===== src/rtl/pee_pkg.sv =====
// -----------------------------------------------------------------------------
// pee_pkg
//   Shared definitions for the PEE symbolic-execution responder:
//   - FSM state encoding (also exported on the responder's dbg_state port)
//   - SOL_* completion status codes reported on sol_status
//   - field slices of symbolic_vars ({var_count, domain_bits})
//   - the all-ones "no solution" assignment value
//   - space_size(): size of the packed assignment space for a bit width
// -----------------------------------------------------------------------------
package pee_pkg;

  typedef enum logic [2:0] {
    S_IDLE      = 3'd0,
    S_SETUP     = 3'd1,
    S_ISSUE     = 3'd2,
    S_WAIT_EVAL = 3'd3,
    S_RESP      = 3'd4
  } sym_state_e;

  localparam logic [2:0] SOL_SAT     = 3'd0;
  localparam logic [2:0] SOL_UNSAT   = 3'd1;
  localparam logic [2:0] SOL_BUDGET  = 3'd2;
  localparam logic [2:0] SOL_RANGE   = 3'd3;
  localparam logic [2:0] SOL_EVAL_TO = 3'd4;

  localparam int SYMV_VARS_HI = 31;
  localparam int SYMV_VARS_LO = 16;
  localparam int SYMV_DOM_HI  = 15;
  localparam int SYMV_DOM_LO  = 0;

  localparam logic [31:0] NO_SOLUTION = 32'hFFFF_FFFF;

  // 2^nbits at 33 bits so a full 32-bit space is representable.
  // Widths above 32 return 0; callers reject those before using the result.
  function automatic logic [32:0] space_size(input logic [31:0] nbits);
    if (nbits > 32'd32) begin
      return 33'd0;
    end
    return 33'd1 << nbits[5:0];
  endfunction

endpackage


===== src/rtl/pee_sym_enum.sv =====
// -----------------------------------------------------------------------------
// pee_sym_enum
//   Candidate enumerator: an ascending counter of packed assignments plus the
//   compare against the per-request candidate limit.
// Ports:
//   clk, rst_n  clock / asynchronous active-low reset
//   clear       zero the candidate and capture limit (start of a search)
//   limit       number of candidates allowed for this search (33 bits)
//   advance     step to the next candidate
//   cand        current packed candidate
//   last        cand is the final candidate allowed (cand + 1 == limit)
// -----------------------------------------------------------------------------
module pee_sym_enum (
  input  logic        clk,
  input  logic        rst_n,
  input  logic        clear,
  input  logic [32:0] limit,
  input  logic        advance,
  output logic [31:0] cand,
  output logic        last
);

  logic [32:0] limit_q;

  always_ff @(posedge clk or negedge rst_n) begin
    if (!rst_n) begin
      cand    <= 32'd0;
      limit_q <= 33'd0;
    end else if (clear) begin
      cand    <= 32'd0;
      limit_q <= limit;
    end else if (advance) begin
      cand    <= cand + 32'd1;
    end
  end

  // 33-bit compare: with a full 2^32 space the last candidate is 32'hFFFF_FFFF.
  assign last = (({1'b0, cand} + 33'd1) == limit_q);

endmodule


===== src/rtl/pee_symbolic_responder.sv =====
// -----------------------------------------------------------------------------
// pee_symbolic_responder
//   Far end of the PEE symbolic-execution channel. For each request it decodes
//   symbolic_vars, enumerates packed assignments from 0 upwards, offers each to
//   an external constraint evaluator, and answers with the first satisfying
//   assignment (or 32'hFFFF_FFFF plus a failure status).
//
// Handshakes:
//   symbolic_req is a one-cycle pulse, honoured only in IDLE; symbolic_ack is a
//   one-cycle pulse with symbolic_assignment/sol_status already valid in that
//   cycle. Candidate channel is valid/ready: once cand_valid is high,
//   cand_value is frozen and cand_valid stays high until the cycle cand_ready
//   is sampled high (the transfer). After each transfer exactly one verdict is
//   expected on eval_valid/eval_sat within EVAL_TIMEOUT cycles; eval_valid is
//   ignored at all other times.
//
// Ports:
//   clk, rst_n            clock / asynchronous active-low reset
//   symbolic_req/_vars    request pulse and {var_count, domain_bits}
//   symbolic_ack          response pulse
//   symbolic_assignment   result, held until the next response
//   cand_valid/_value     candidate to evaluator; cand_ready accepts it
//   eval_valid/eval_sat   evaluator verdict strobe and result
//   sol_status            SOL_* code of the last completed request
//   sol_busy              FSM not in IDLE
//   sol_tries             candidates transferred for current/last request
//   sol_stats             {solved_count, failed_count}, wrapping
//   req_dropped           requests seen while busy, saturating
//   dbg_state             current FSM state
// -----------------------------------------------------------------------------
module pee_symbolic_responder
  import pee_pkg::*;
#(
  parameter logic [31:0] MAX_TRIES    = 32'h4000,
  parameter int          EVAL_TIMEOUT = 16
) (
  input  logic        clk,
  input  logic        rst_n,
  input  logic        symbolic_req,
  input  logic [31:0] symbolic_vars,
  output logic        symbolic_ack,
  output logic [31:0] symbolic_assignment,
  output logic        cand_valid,
  output logic [31:0] cand_value,
  input  logic        cand_ready,
  input  logic        eval_valid,
  input  logic        eval_sat,
  output logic [2:0]  sol_status,
  output logic        sol_busy,
  output logic [31:0] sol_tries,
  output logic [31:0] sol_stats,
  output logic [15:0] req_dropped,
  output sym_state_e  dbg_state
);

  localparam logic [15:0] TO_LAST     = 16'(EVAL_TIMEOUT - 1);
  localparam logic [32:0] MAX_TRIES_W = {1'b0, MAX_TRIES};

  sym_state_e  state_q, state_d;
  logic [31:0] vars_q;
  logic [15:0] to_cnt_q;
  logic        exhaustive_q;
  logic [15:0] solved_q, failed_q;

  // Request decode, evaluated from the latched vars during SETUP.
  logic [15:0] var_count, domain_bits;
  logic [31:0] nbits;
  logic [32:0] space, limit;

  assign var_count   = vars_q[SYMV_VARS_HI:SYMV_VARS_LO];
  assign domain_bits = vars_q[SYMV_DOM_HI:SYMV_DOM_LO];
  assign nbits       = {16'd0, var_count} * {16'd0, domain_bits};
  assign space       = space_size(nbits);
  assign limit       = (space > MAX_TRIES_W) ? MAX_TRIES_W : space;

  // Enumerator
  logic        enum_clear, enum_adv;
  logic [31:0] cand;
  logic        cand_last;

  pee_sym_enum u_enum (
    .clk     (clk),
    .rst_n   (rst_n),
    .clear   (enum_clear),
    .limit   (limit),
    .advance (enum_adv),
    .cand    (cand),
    .last    (cand_last)
  );

  // Next-state / control
  logic        accept, handshake, finish;
  logic [31:0] result_d;
  logic [2:0]  status_d;

  always_comb begin
    state_d    = state_q;
    enum_clear = 1'b0;
    enum_adv   = 1'b0;
    accept     = 1'b0;
    handshake  = 1'b0;
    finish     = 1'b0;
    result_d   = 32'd0;
    status_d   = SOL_SAT;
    unique case (state_q)
      S_IDLE: begin
        if (symbolic_req) begin
          accept  = 1'b1;
          state_d = S_SETUP;
        end
      end
      S_SETUP: begin
        if (var_count == 16'd0 || domain_bits == 16'd0) begin
          finish   = 1'b1;
          result_d = 32'd0;
          status_d = SOL_SAT;
          state_d  = S_RESP;
        end else if (nbits > 32'd32) begin
          finish   = 1'b1;
          result_d = NO_SOLUTION;
          status_d = SOL_RANGE;
          state_d  = S_RESP;
        end else begin
          enum_clear = 1'b1;
          state_d    = S_ISSUE;
        end
      end
      S_ISSUE: begin
        if (cand_ready) begin
          handshake = 1'b1;
          state_d   = S_WAIT_EVAL;
        end
      end
      S_WAIT_EVAL: begin
        // A verdict in the final timeout cycle takes priority over the timeout.
        if (eval_valid) begin
          if (eval_sat) begin
            finish   = 1'b1;
            result_d = cand;
            status_d = SOL_SAT;
            state_d  = S_RESP;
          end else if (cand_last) begin
            finish   = 1'b1;
            result_d = NO_SOLUTION;
            status_d = exhaustive_q ? SOL_UNSAT : SOL_BUDGET;
            state_d  = S_RESP;
          end else begin
            enum_adv = 1'b1;
            state_d  = S_ISSUE;
          end
        end else if (to_cnt_q == TO_LAST) begin
          finish   = 1'b1;
          result_d = NO_SOLUTION;
          status_d = SOL_EVAL_TO;
          state_d  = S_RESP;
        end
      end
      S_RESP: begin
        state_d = S_IDLE;
      end
      default: begin
        state_d = S_IDLE;
      end
    endcase
  end

  always_ff @(posedge clk or negedge rst_n) begin
    if (!rst_n) begin
      state_q <= S_IDLE;
    end else begin
      state_q <= state_d;
    end
  end

  // Datapath, statistics and result registers
  always_ff @(posedge clk or negedge rst_n) begin
    if (!rst_n) begin
      vars_q              <= 32'd0;
      to_cnt_q            <= 16'd0;
      exhaustive_q        <= 1'b0;
      symbolic_assignment <= 32'd0;
      sol_status          <= SOL_SAT;
      sol_tries           <= 32'd0;
      solved_q            <= 16'd0;
      failed_q            <= 16'd0;
      req_dropped         <= 16'd0;
    end else begin
      if (accept) begin
        vars_q    <= symbolic_vars;
        sol_tries <= 32'd0;
      end
      // A budget-limited search ends in BUDGET rather than UNSAT.
      if (enum_clear) begin
        exhaustive_q <= (space <= MAX_TRIES_W);
      end
      if (handshake) begin
        sol_tries <= sol_tries + 32'd1;
        to_cnt_q  <= 16'd0;
      end else if (state_q == S_WAIT_EVAL) begin
        to_cnt_q  <= to_cnt_q + 16'd1;
      end
      // Result is written on entry to RESP so it is valid alongside the ack.
      if (finish) begin
        symbolic_assignment <= result_d;
        sol_status          <= status_d;
      end
      if (state_q == S_RESP) begin
        if (sol_status == SOL_SAT) begin
          solved_q <= solved_q + 16'd1;
        end else begin
          failed_q <= failed_q + 16'd1;
        end
      end
      if (symbolic_req && state_q != S_IDLE && req_dropped != 16'hFFFF) begin
        req_dropped <= req_dropped + 16'd1;
      end
    end
  end

  assign symbolic_ack = (state_q == S_RESP);
  assign cand_valid   = (state_q == S_ISSUE);
  assign cand_value   = cand;
  assign sol_busy     = (state_q != S_IDLE);
  assign sol_stats    = {solved_q, failed_q};
  assign dbg_state    = state_q;

endmodule


===== config.mk =====
export PLATFORM = asap7
export DESIGN_NAME = pee_symbolic_responder
export DESIGN_NICKNAME = d
export VERILOG_FILES = /design/src/rtl/pee_pkg.sv /design/src/rtl/pee_sym_enum.sv /design/src/rtl/pee_symbolic_responder.sv
export SDC_FILE = /design/constraint.sdc
export NUM_CORES = 1
export LEC_CHECK = 0
export ABC_AREA = 1
export BUFFER_PORTS_ARGS = -buffer_cell BUFx4_ASAP7_75t_R
export CELL_PAD_IN_SITES_DETAIL_PLACEMENT = 1
export CELL_PAD_IN_SITES_GLOBAL_PLACEMENT = 2
export CORE_MARGIN = 1
export CORE_UTILIZATION = 25
export CORNER = TC
export DETAILED_ROUTE_END_ITERATION = 10
export GPL_ROUTABILITY_DRIVEN = 0
export PLACE_DENSITY_LB_ADDON = 0.1
export SLEW_MARGIN = 15
export SYNTH_ARGS = -nofsm -noshare
export SYNTH_HDL_FRONTEND = slang
export SYNTH_SLANG_ARGS = --single-unit

===== constraint.sdc =====
# times in ps, capacitances in fF
create_clock -name clk -period 1170 [get_ports clk]
set_clock_uncertainty 5 [all_clocks]
set_input_delay 117 -clock clk [delete_from_list [all_inputs] [get_ports clk]]
set_output_delay 117 -clock clk [all_outputs]
set_load 5 [all_outputs]

**After elaboration in Yosys (flattened, before gate mapping)**

Index checks and enable logic that the tools add are counted.

- Add/subtract/negate cells: 7
- Shift operators: 1
- Bitwise gates (word level): 1
- Muxes and demuxes: 51
- Multipliers: 1
- Order comparisons: 3
- Reduce and logical (&&, ||, !) cells: 14
- Eq/ne operators: 10

Operators with widths:

| kind | number |
|---|---|
| 2-to-1 mux 32 bit | 10 |
| 2-to-1 mux 33 bit | 3 |
| adder 16 x 1 -> 16 bit (second input constant) | 4 |
| adder 32 x 1 -> 32 bit (second input constant) | 2 |
| one-hot mux 32 bit (2 select lines) | 1 |
| adder 32 x 1 -> 33 bit (second input constant) | 1 |
| equality test 33 bit | 1 |
| > comparator 33 x 15 -> 1 bit (second input constant) | 1 |
| <= comparator 33 x 15 -> 1 bit (second input constant) | 1 |
| left shift 1 x 6 -> 33 bit (first input constant) | 1 |
| > comparator 32 x 6 -> 1 bit (second input constant) | 1 |
| logical NOT 16 bit | 2 |
| multiplier 16 x 16 -> 32 bit | 1 |
| 2-to-1 mux 16 bit | 2 |
| 2-to-1 mux 3 bit | 10 |
| 2-to-1 mux 1 bit | 17 |
| equality test 16 x 4 -> 1 bit (second input constant) | 1 |
| != test 16 bit (second input constant) | 1 |
| one-hot mux 3 bit (4 select lines) | 1 |
| 2-to-1 mux 2 bit | 5 |
| equality test 3 x 2 -> 1 bit (second input constant) | 2 |
| logical NOT 3 bit | 2 |
| one-hot mux 3 bit (2 select lines) | 1 |
| nonzero test 2 bit | 3 |
| 12 further kinds | 14 |

- Register bits after elaboration: 232
- Logic and storage cells: 100
- Output and inout port bits: 153
- Input bits: 38

**Depth between registers and ports, before layout**

Gate-level depths: netlist (run 1).

- Depth in word-level cells: 8
- Depth in mapped cells: 37
- Mapped depth without buffers: 36

**Modules after synthesis**

From an unflattened synthesis (run 1), not the netlist that was laid out.

- Cells, all modules: 2745
- Area, all modules: 328.517 µm²

By module, submodules not included:

| module | cells an instance | area each (µm²) | times used |
|---|---|---|---|
| pee_symbolic_responder | 2232 | 262.192 | 1 |
| pee_sym_enum | 513 | 66.324 | 1 |

**Worst setup path after synthesis (run 1)**

Ideal clock, no wire load.

- Path type: reg-to-reg
- Start: register vars_q[30]
- End: register state_q[1] (netlist: dbg_state[1])
- Slack: 169.7 ps
- Library setup time: 20.0 ps
- Data arrival time: 975.3 ps
- Cell stages (with the launch flop): 33
- Cell sequence: DFFASRHQNx1 > BUFx2 > BUFx2 > NOR2x1 > FAx1 > INVx1 > FAx1 > INVx1 > FAx1 > INVx1 > FAx1 > INVx1 > FAx1 > INVx1 > FAx1 > XOR2x2 > AO21x1 > AO21x1 > AO221x1 > AOI21x1 > OR3x1 > AND2x2 > OAI21x1 > NOR2x1 > INVx1 > OAI21x1 > INVx1 > NAND3x1 > NOR3x1 > INVx2 > NAND2x2 > BUFx3 > AO21x1

- Longest elaborated chain between the ends: 5
- Elaborated cells on any way between the ends: 7
- Those cells by class: mul: 1; order compare: 1; mux: 3; reduce/logical: 2

RTL lines:

| item | line | RTL |
|---|---|---|
| start, declared | pee_symbolic_responder.sv:60 | `logic [31:0] vars_q;` |
| start signal, assigned | pee_symbolic_responder.sv:189 | `vars_q <= symbolic_vars;` |
| multiplier 16 x 16 -> 32 bit | pee_symbolic_responder.sv:72 | `assign nbits = {16'd0, var_count} * {16'd0, domain_bits};` |
| > comparator 32 x 6 -> 1 bit | pee_symbolic_responder.sv:118 | `end else if (nbits > 32'd32) begin` |
| 2-to-1 mux 3 bit | pee_symbolic_responder.sv:118 |  |
| 2-to-1 mux 3 bit (*) | pee_symbolic_responder.sv:113 | `if (var_count == 16'd0 \|\| domain_bits == 16'd0) begin` |
| one-hot mux 3 bit (4 select lines) (*) | pee_symbolic_responder.sv:105 | `unique case (state_q)` |
| end signal, assigned | pee_symbolic_responder.sv:171 | `state_q <= state_d;` |
| end, declared | pee_symbolic_responder.sv:59 | `sym_state_e state_q, state_d;` |

Mark *: on every way between the ends. The rest lies on a longest branch, timed or not.
A chain may end at the register's enable or synchronous reset.

**Worst setup path after layout (run 1)**

- Start: register vars_q[21]
- End: register u_enum.cand[29]

- Longest elaborated chain between the ends: 6
- Elaborated cells on any way between the ends: 9
- Those cells by class: mul: 1; order compare: 1; mux: 4; reduce/logical: 3

RTL lines:

| item | line | RTL |
|---|---|---|
| multiplier 16 x 16 -> 32 bit | pee_symbolic_responder.sv:72 |  |
| > comparator 32 x 6 -> 1 bit | pee_symbolic_responder.sv:118 |  |
| 2-to-1 mux 1 bit | pee_symbolic_responder.sv:118 |  |
| 2-to-1 mux 1 bit (*) | pee_symbolic_responder.sv:113 |  |
| 2-to-1 mux 1 bit (*) | pee_symbolic_responder.sv:105 |  |
| 2-to-1 mux 32 bit / nonzero test 2 bit (equally long branches) | - |  |
| end signal, assigned | pee_sym_enum.sv:33 | `cand <= cand + 32'd1;` |
| end, declared | pee_sym_enum.sv:19 | `output logic [31:0] cand,` |

Marked as above.

==> flow_summary.ini, run 1 <==
[status]
status = finished, final reports clean

[clock_network]
cts_hold_buf = 0
cts-root-buf = BUFx8
clockBufferDepth = 3
clock_sinks = 231
clk_pin_slew_worst_paths_ps = 16
numCtsBuffers = 17
clock_latency_ps = 92
cts_setup_buffers = 0
cts_tree = done
post_cts_resized = 0
cts.htree.levels = 1

[global_route]
use_m4 = 0.0107
grt_max_degree = 84
use_m2 = 0.179
grt_pass1_wl_mm = 12.7
grt_pass1_vias = 21700
overflow = 0
gr-max-usage-layer = M2
use_m3 = 0.142
track_usage = 0.0697

[detailed_routing]
m2Wirelength_mm = 3.84
drtIter0Drc = 432
wl_per_cell_um = 2.43
drtAntennaViolNets = 0
dr_wl_m3_mm = 4.00
vias_per_cell = 6.36
drcViolationCount = 0
first_pass_iters = 4
vias = 21600
routed_wl_mm = 8.27
wl_m4_um = 312

[worst_setup_path]
r2r-start = vars_q[21]
cp-end-kind = flip-flop
critPathTopFamily = adder cells
worstSetupPathType = flip-flop to flip-flop
crit_end = u_enum.cand[29]
path_depth = 30
cpMostUsedCell = INVx1
start_kind = flip-flop
r2r_slack_ps = 73
crit_path_top_delay_cell = DFFASRHQNx1
startpoint = vars_q[21]
r2r-end = u_enum.cand[29]
cp_max_fo = 18
required_ps = 1226
worst-path-buf-inv = 9
worst_r2r_path_depth = 30
max_stage_delay_ps = 103
crit_arrival_ps = 1153

[finish]
drive_gt1_frac = 0.224
n_fill_cell = 7088
final-seq-area_um2 = 87.6
fin_nets = 3283
utilization = 0.286
multi_input_area_um2 = 197
antenna_cells = 0
syn_to_final_growth_pct = 13.6

[floorplan]
start_util = 0.252
dieArea_um2 = 1430
die_w_um = 37.8
io_pins = 191
die_h_um = 37.8
core_area_um2 = 1280
rows = 132

[min_path]
hold_class = primary input to asynchronous set/reset pin

[sta]
slew_headroom = 0.216
rsz0062_at_grt = no
finalCritPeriodShare = 0.938
worst_slew_pin_slew_ps = 251
holdWs_ps = 12.9
tns_ps = 0
drv_slew = 0
clock.fmax_mhz = 911
report.final.setup_viol = 0
finalHoldViolations = 0
post-route-min-period_ps = 1097

[yosys]
ys_ff_latch = 231
async_reset_ff_frac = 1.00
yosysTopAreaCell = DFFASRHQNx1
synth_seq_area_share = 0.273
ys_top_cells_by_area = DFFASRHQNx1, FAx1, NOR2x1
avgSynthCellArea_um2 = 0.121
yosysUniqueCellTypes = 42
syn_area_um2 = 321
yosysWarnings = 1
ys.flop_type = DFFASRHQNx1
synth_top_area_frac = 0.273
postSynthCellCount = 2663

[place]
hpwl_mm = 6.69
port_buffers = 190

[run]
max_cap_violations = 0
==> registers in the layout, indices dropped and copies added, names as in the netlist <==
register,count
solved_q,16
req_dropped,16
sol_tries,32
vars_q,32
to_cnt_q,16
symbolic_assignment,32
dbg_state,3
exhaustive_q,1
failed_q,16
u_enum.cand,32
sol_status,3
u_enum.limit_q,32
==> cells by family after synthesis <==
kind of cell    Yosys count  synth area share
other cells               1          0.000136
xor+xnor                192            0.0958
compound gates          389             0.135
flops                   231             0.273
fa+ha+maj               189             0.120
simple gates            912             0.262
buf+inv                 749             0.114
==> cell usage after synthesis (all sizes together) (2+ instances only) <==
master and n:
AOI22 2, OAI21 87, AND2 114, OR3 44, DFFASRHQN 231, AND5 9
FA 189, OR4 5, XNOR2 12, NOR3 15, OA21 32, XOR2 180
NOR2 436, OR2 34, AO22 3, AOI21 93, AND4 20, AO32 22
NAND2 132, AND3 82, AO221 6, OAI22 34, OA211 4, OR5 3
INV 642, BUF 107, NAND3 18, AO21 103
==> layout by cell type (no fill, tap or decap), drive strengths merged <==
cell type / count
OAI22: 34
AOI22: 2
AO22: 3
AO32: 22
AND2: 114
OA21: 32
OR3: 44
AO221: 6
OA22: 1
XOR2: 180
BUF: 278
AND3: 82
NAND3: 18
INV: 644
OR4: 5
OR5: 3
DFFASRHQN: 231
AND4: 20
AND5: 9
OAI21: 87
AOI221: 1
AOI21: 93
CKINVDC: 1
TIEHI: 231
XNOR2: 12
FA: 189
NOR3: 15
OR2: 34
AOI211: 1
NAND2: 132
NOR2: 436
AO21: 103
OA211: 4
==> final cells by class <==
cell class,count,share of cell area
Sequential cell,231,0.240
Timing Repair Buffer,251,0.0701
Multi-Input combinational cell,1682,0.540
Tie cell,231,0.0277
Clock buffer,27,0.0169
Clock inverter,3,0.00168
Inverter,642,0.0774
Tap cell,331,0.0264
==> stage by stage <==
stage	instance area (µm²)	instances	setup WS, ps
2_1_floorplan	331	2893	170
5_1_grt	365	3398	2.55
4_1_cts	365	3397	60.2
3_5_place_dp	358	3367	69.3
6_report	365	3398	72.5
3_3_place_gp	358	3367	76.7
==> layer usage <==
metal | up-vias | part of all wire
M1 | 8165 | -
M2 | 12800 | 0.46
M3 | 586 | 0.48
M4 | 86 | 0.038
M5 | 0 | 0.014
M6 | 0 | 0
M7 | - | 0
==> worst min-delay path by stage <==
stage,endpoint,depth (start not counted)
detailed placement,u_enum.cand[6],1
global route,failed_q[10],1
CTS,failed_q[14],1
global placement,u_enum.cand[31],1
floorplan,u_enum.cand[5],1
finish,failed_q[11],1
Power of run 1 is not shown: default switching activity piles up to over one toggle a cycle in this logic, so the estimate is an artifact.
==> run 2: changes to the inputs <==
- PLACE_DENSITY: default -> 0.62
- PLACE_DENSITY_LB_ADDON: 0.1 -> default
- SYNTH_HIERARCHICAL: default -> 1
- SYNTH_MINIMUM_KEEP_SIZE: default -> 0
==> flow_summary.ini, run 2 <==
[status]
status = finished, final reports clean

[floorplan]
dieArea_um2 = 1460
die_w_um = 38.3
core_area_um2 = 1300
rows = 133
start_util = 0.253
die_h_um = 38.3
io_pins = 191

[place]
place_area_um2 = 365
dp.cells = 3458
hpwl_mm = 6.60
port_buffers = 190
dp_slack_ps = 33.5

[yosys]
yosysWarnings = 33
ys_top_cells_by_area = DFFASRHQNx1, NOR2x1, FAx1
ys_ff_latch = 232
synth_seq_area_share = 0.268
syn_area_um2 = 329
async_reset_ff_frac = 1.00
synthTopCellsByCount = INVx1, NOR2x1, DFFASRHQNx1
yosysTopAreaCell = DFFASRHQNx1
postSynthCellCount = 2745
yosysUniqueCellTypes = 44
avgSynthCellArea_um2 = 0.120
synth_most_common_cell = INVx1
ys.flop_type = DFFASRHQNx1
synth_top_area_frac = 0.268

[finish]
stdcell_count = 3516
syn_to_final_growth_pct = 14.1
layout_commonest_cell = INVx1
fin_area_um2 = 375
antenna_cells = 0
largest_register_ffs = 33
final_cell_mix = INVx1, NOR2x1, DFFASRHQNx1, TIEHIx1, FAx1
fin_nets = 3401
largest-register = u_enum/limit_q
drive_gt1_frac = 0.210

[sta]
finalCritPeriodShare = 0.954
slew_headroom = 0.214
drv_slew = 0
clock.fmax_mhz = 896
finalHoldViolations = 0
fin_ws_ps = 54.1
report.final.setup_viol = 0
holdWs_ps = 21.8
worst_slew_pin_slew_ps = 251
post-route-min-period_ps = 1116

[clock_network]
clock_latency_ps = 90
cts.htree.levels = 1
numCtsBuffers = 16
cts-root-buf = BUFx8
cts_tree = done
clockBufferDepth = 3
clk_pin_slew_worst_paths_ps = 17
clock_sinks = 232

[worst_setup_path]
cp-end-kind = flip-flop
r2r-start = vars_q[19]
crit_arrival_ps = 1176
max_stage_delay_ps = 91
r2r-end = u_enum/cand[1]
start_kind = flip-flop
worstSetupPathType = flip-flop to flip-flop
cp_max_fo = 18
worst_r2r_path_depth = 32
r2r_slack_ps = 54
cpMostUsedCell = INVx1
crit_path_top_delay_cell = FAx1
required_ps = 1230

[detailed_routing]
vias = 22600
routed_wl_mm = 8.07
drtAntennaViolNets = 0
first_pass_iters = 4
drcViolationCount = 0
wl_per_cell_um = 2.30
drtIter0Drc = 472
vias_per_cell = 6.43

[run]
max_cap_violations = 0

[global_route]
overflow = 0
grt_pass1_vias = 21400
track_usage = 0.0660
grt_pass1_wl_mm = 12.4
grt_max_degree = 93

[min_path]
hold_class = primary input to asynchronous set/reset pin
-- run 2: what timing repair did --
| item | in CTS | in global routing |
|---|---|---|
| hold buffers | 0 | 0 |
| gates resized for setup | 0 | 2 |
| setup buffers | 0 | 30 |
| setup endpoints to repair | 0 | 79 |
-- run 2: worst max-delay path: cells and delay by family (launching register included) --
kind            cells  cell delay, ps
fa+ha+maj           3             200
compound gates      8             237
flops               1              54
simple gates        9             245
xor+xnor            2              82
buf+inv            10             248
-- run 2: logic make-up after synthesis --
logic type | share of synthesized area
compound gates | 0.127
simple gates | 0.289
xor+xnor | 0.0847
fa+ha+maj | 0.118
buf+inv | 0.113
flops | 0.268
other cells | 0.000399
-- run 2: final cells by class --
class,instances,area [µm²]
fill,7270,924
tie,250,10.9
clock buffer,23,6.21
sequential,232,87.9
multi-input combinational,1760,203
tap,333,9.71
inverter,637,27.9
clock inverter,5,0.671
timing repair buffer,276,28.0
-- run 2: routing by layer --
metal,wire [µm],up-vias,global-route usage
M1,-,8497,-
M2,3800,13300,0.175
M3,3770,751,0.128
M4,396,77,0.0124
M5,109,0,0.00624
M6,0,0,0
M7,0,-,0
-- run 2: worst max-delay path by stage --
stage | start | endpoint | cells past startpoint
after floorplan | vars_q[15] | u_enum/limit_q[15] | 36
after global placement | vars_q[18] | u_enum/cand[23] | 34
after detailed placement | vars_q[6] | u_enum/cand[24] | 33
after CTS | vars_q[6] | u_enum/cand[4] | 33
after global routing | vars_q[19] | u_enum/cand[1] | 32
final | vars_q[19] | u_enum/cand[1] | 32
-- run 2: stage by stage --
| stage | TNS, ps | utilization |
|---|---|---|
| 2_1_floorplan | 0 | - |
| 3_3_place_gp | 0 | 0.281 |
| 3_5_place_dp | 0 | 0.281 |
| 4_1_cts | 0 | 0.286 |
| 5_1_grt | -1.65 | 0.288 |
| 6_report | 0 | 0.288 |
Power of run 2 is left out for the same reason.
==> run 3: changes to the inputs <==
- BUFFER_PORTS_ARGS: -buffer_cell BUFx4_ASAP7_75t_R -> default
- DONT_BUFFER_PORTS: default -> 1
- PLACE_DENSITY: 0.62 -> 0.6
==> flow_summary.ini, run 3 (same netlist as run 2, synthesis figures left out) <==
[sta]
fin_ws_ps = 64.7
rsz0062_at_grt = no
drv_slew = 0
report.final.setup_viol = 0
worst_slew_pin_slew_ps = 196
tns_ps = 0
finalCritPeriodShare = 0.945
holdWs_ps = 17.0
post-route-min-period_ps = 1105
finalHoldViolations = 0
clock.fmax_mhz = 905
slew_headroom = 0.388

[worst_setup_path]
r2r-end = u_enum/cand[6]
worstSetupPathType = flip-flop to flip-flop
critPathTopFamily = simple AND/OR/NAND/NOR gates
r2r_slack_ps = 65
start_kind = flip-flop
cpMostUsedCell = INVx1
cp_max_fo = 18
crit_arrival_ps = 1164
max_stage_delay_ps = 112
worst_r2r_path_depth = 33
crit_path_top_delay_cell = DFFASRHQNx1
worst-path-buf-inv = 10
r2r-start = vars_q[10]
cp-end-kind = flip-flop
required_ps = 1229

[global_route]
grt_pass1_wl_mm = 12.2
grt_max_degree = 133
track_usage = 0.0652
grt_pass1_vias = 20700
overflow = 0

[status]
status = finished, final reports clean

[detailed_routing]
drcViolationCount = 0
vias_per_cell = 6.51
first_pass_iters = 4
routed_wl_mm = 8.01
wl_per_cell_um = 2.40
drtIter0Drc = 413
vias = 21800
drtAntennaViolNets = 0

[clock_network]
clk_pin_slew_worst_paths_ps = 19
cts_tree = done
cts.htree.levels = 1
clock_sinks = 232
clock_latency_ps = 93
cts-root-buf = BUFx8
clockBufferDepth = 3
numCtsBuffers = 16

[finish]
syn_to_final_growth_pct = 8.88
utilization = 0.275
antenna_cells = 0
largest-register = u_enum/limit_q
drive_gt1_frac = 0.164
final_cell_mix = INVx1, NOR2x1, DFFASRHQNx1, TIEHIx1, FAx1
layout_commonest_cell = INVx1
fin_nets = 3227
largest_register_ffs = 33

[floorplan]
die_w_um = 38.3
io_pins = 191
dieArea_um2 = 1460
die_h_um = 38.3
rows = 133
start_util = 0.253
core_area_um2 = 1300

[place]
port_buffers = 0
hpwl_mm = 6.52
dp_slack_ps = 15.7

[run]
max_cap_violations = 0

[min_path]
hold_class = primary input to asynchronous set/reset pin
run 3: worst max path at each step:
stage	startpoint	end	slack [ps]	depth (start not counted)
floorplan	vars_q[15]	u_enum/limit_q[15]	128	36
global placement	vars_q[22]	u_enum/cand[24]	29	33
detailed placement	vars_q[22]	u_enum/cand[17]	16	33
CTS	vars_q[22]	u_enum/cand[17]	2	33
global route	vars_q[10]	u_enum/cand[15]	0.8	33
finish	vars_q[10]	u_enum/cand[6]	65	33
run 3: per-stage QoR:
step,instances,area [µm²]
after floorplan,2992,339
after global placement,3268,346
after detailed placement,3268,346
after CTS,3299,353
after global routing,3342,358
final,3342,358
run 3: metal layers:
layer	routed length, µm	vias to the layer above	GRT usage
M4	518	86	0.0179
M5	116	0	0.00597
M7	0	-	0
M3	3760	639	0.128
M6	0	0	0
M1	-	8148	-
M2	3620	12900	0.166
run 3: final cells by class:
| type | instances | area (µm²) |
|---|---|---|
| Multi-Input combinational cell | 1760 | 203 |
| Inverter | 637 | 27.9 |
| Tap cell | 333 | 9.71 |
| Tie cell | 250 | 10.9 |
| Clock buffer | 23 | 6.12 |
| Clock inverter | 5 | 0.656 |
| Timing Repair Buffer | 102 | 11.0 |
| Sequential cell | 232 | 87.9 |
| Fill cell | 7130 | 942 |
run 3: what timing repair did:
item / CTS / global route
setup buffers: 0 / 42
setup endpoints to repair: 0 / 98
endpoints found under the hold margin: 33 / 0
gates resized for setup: 0 / 1
hold buffers: 3 / 0
Power of run 3 is left out for the same reason.
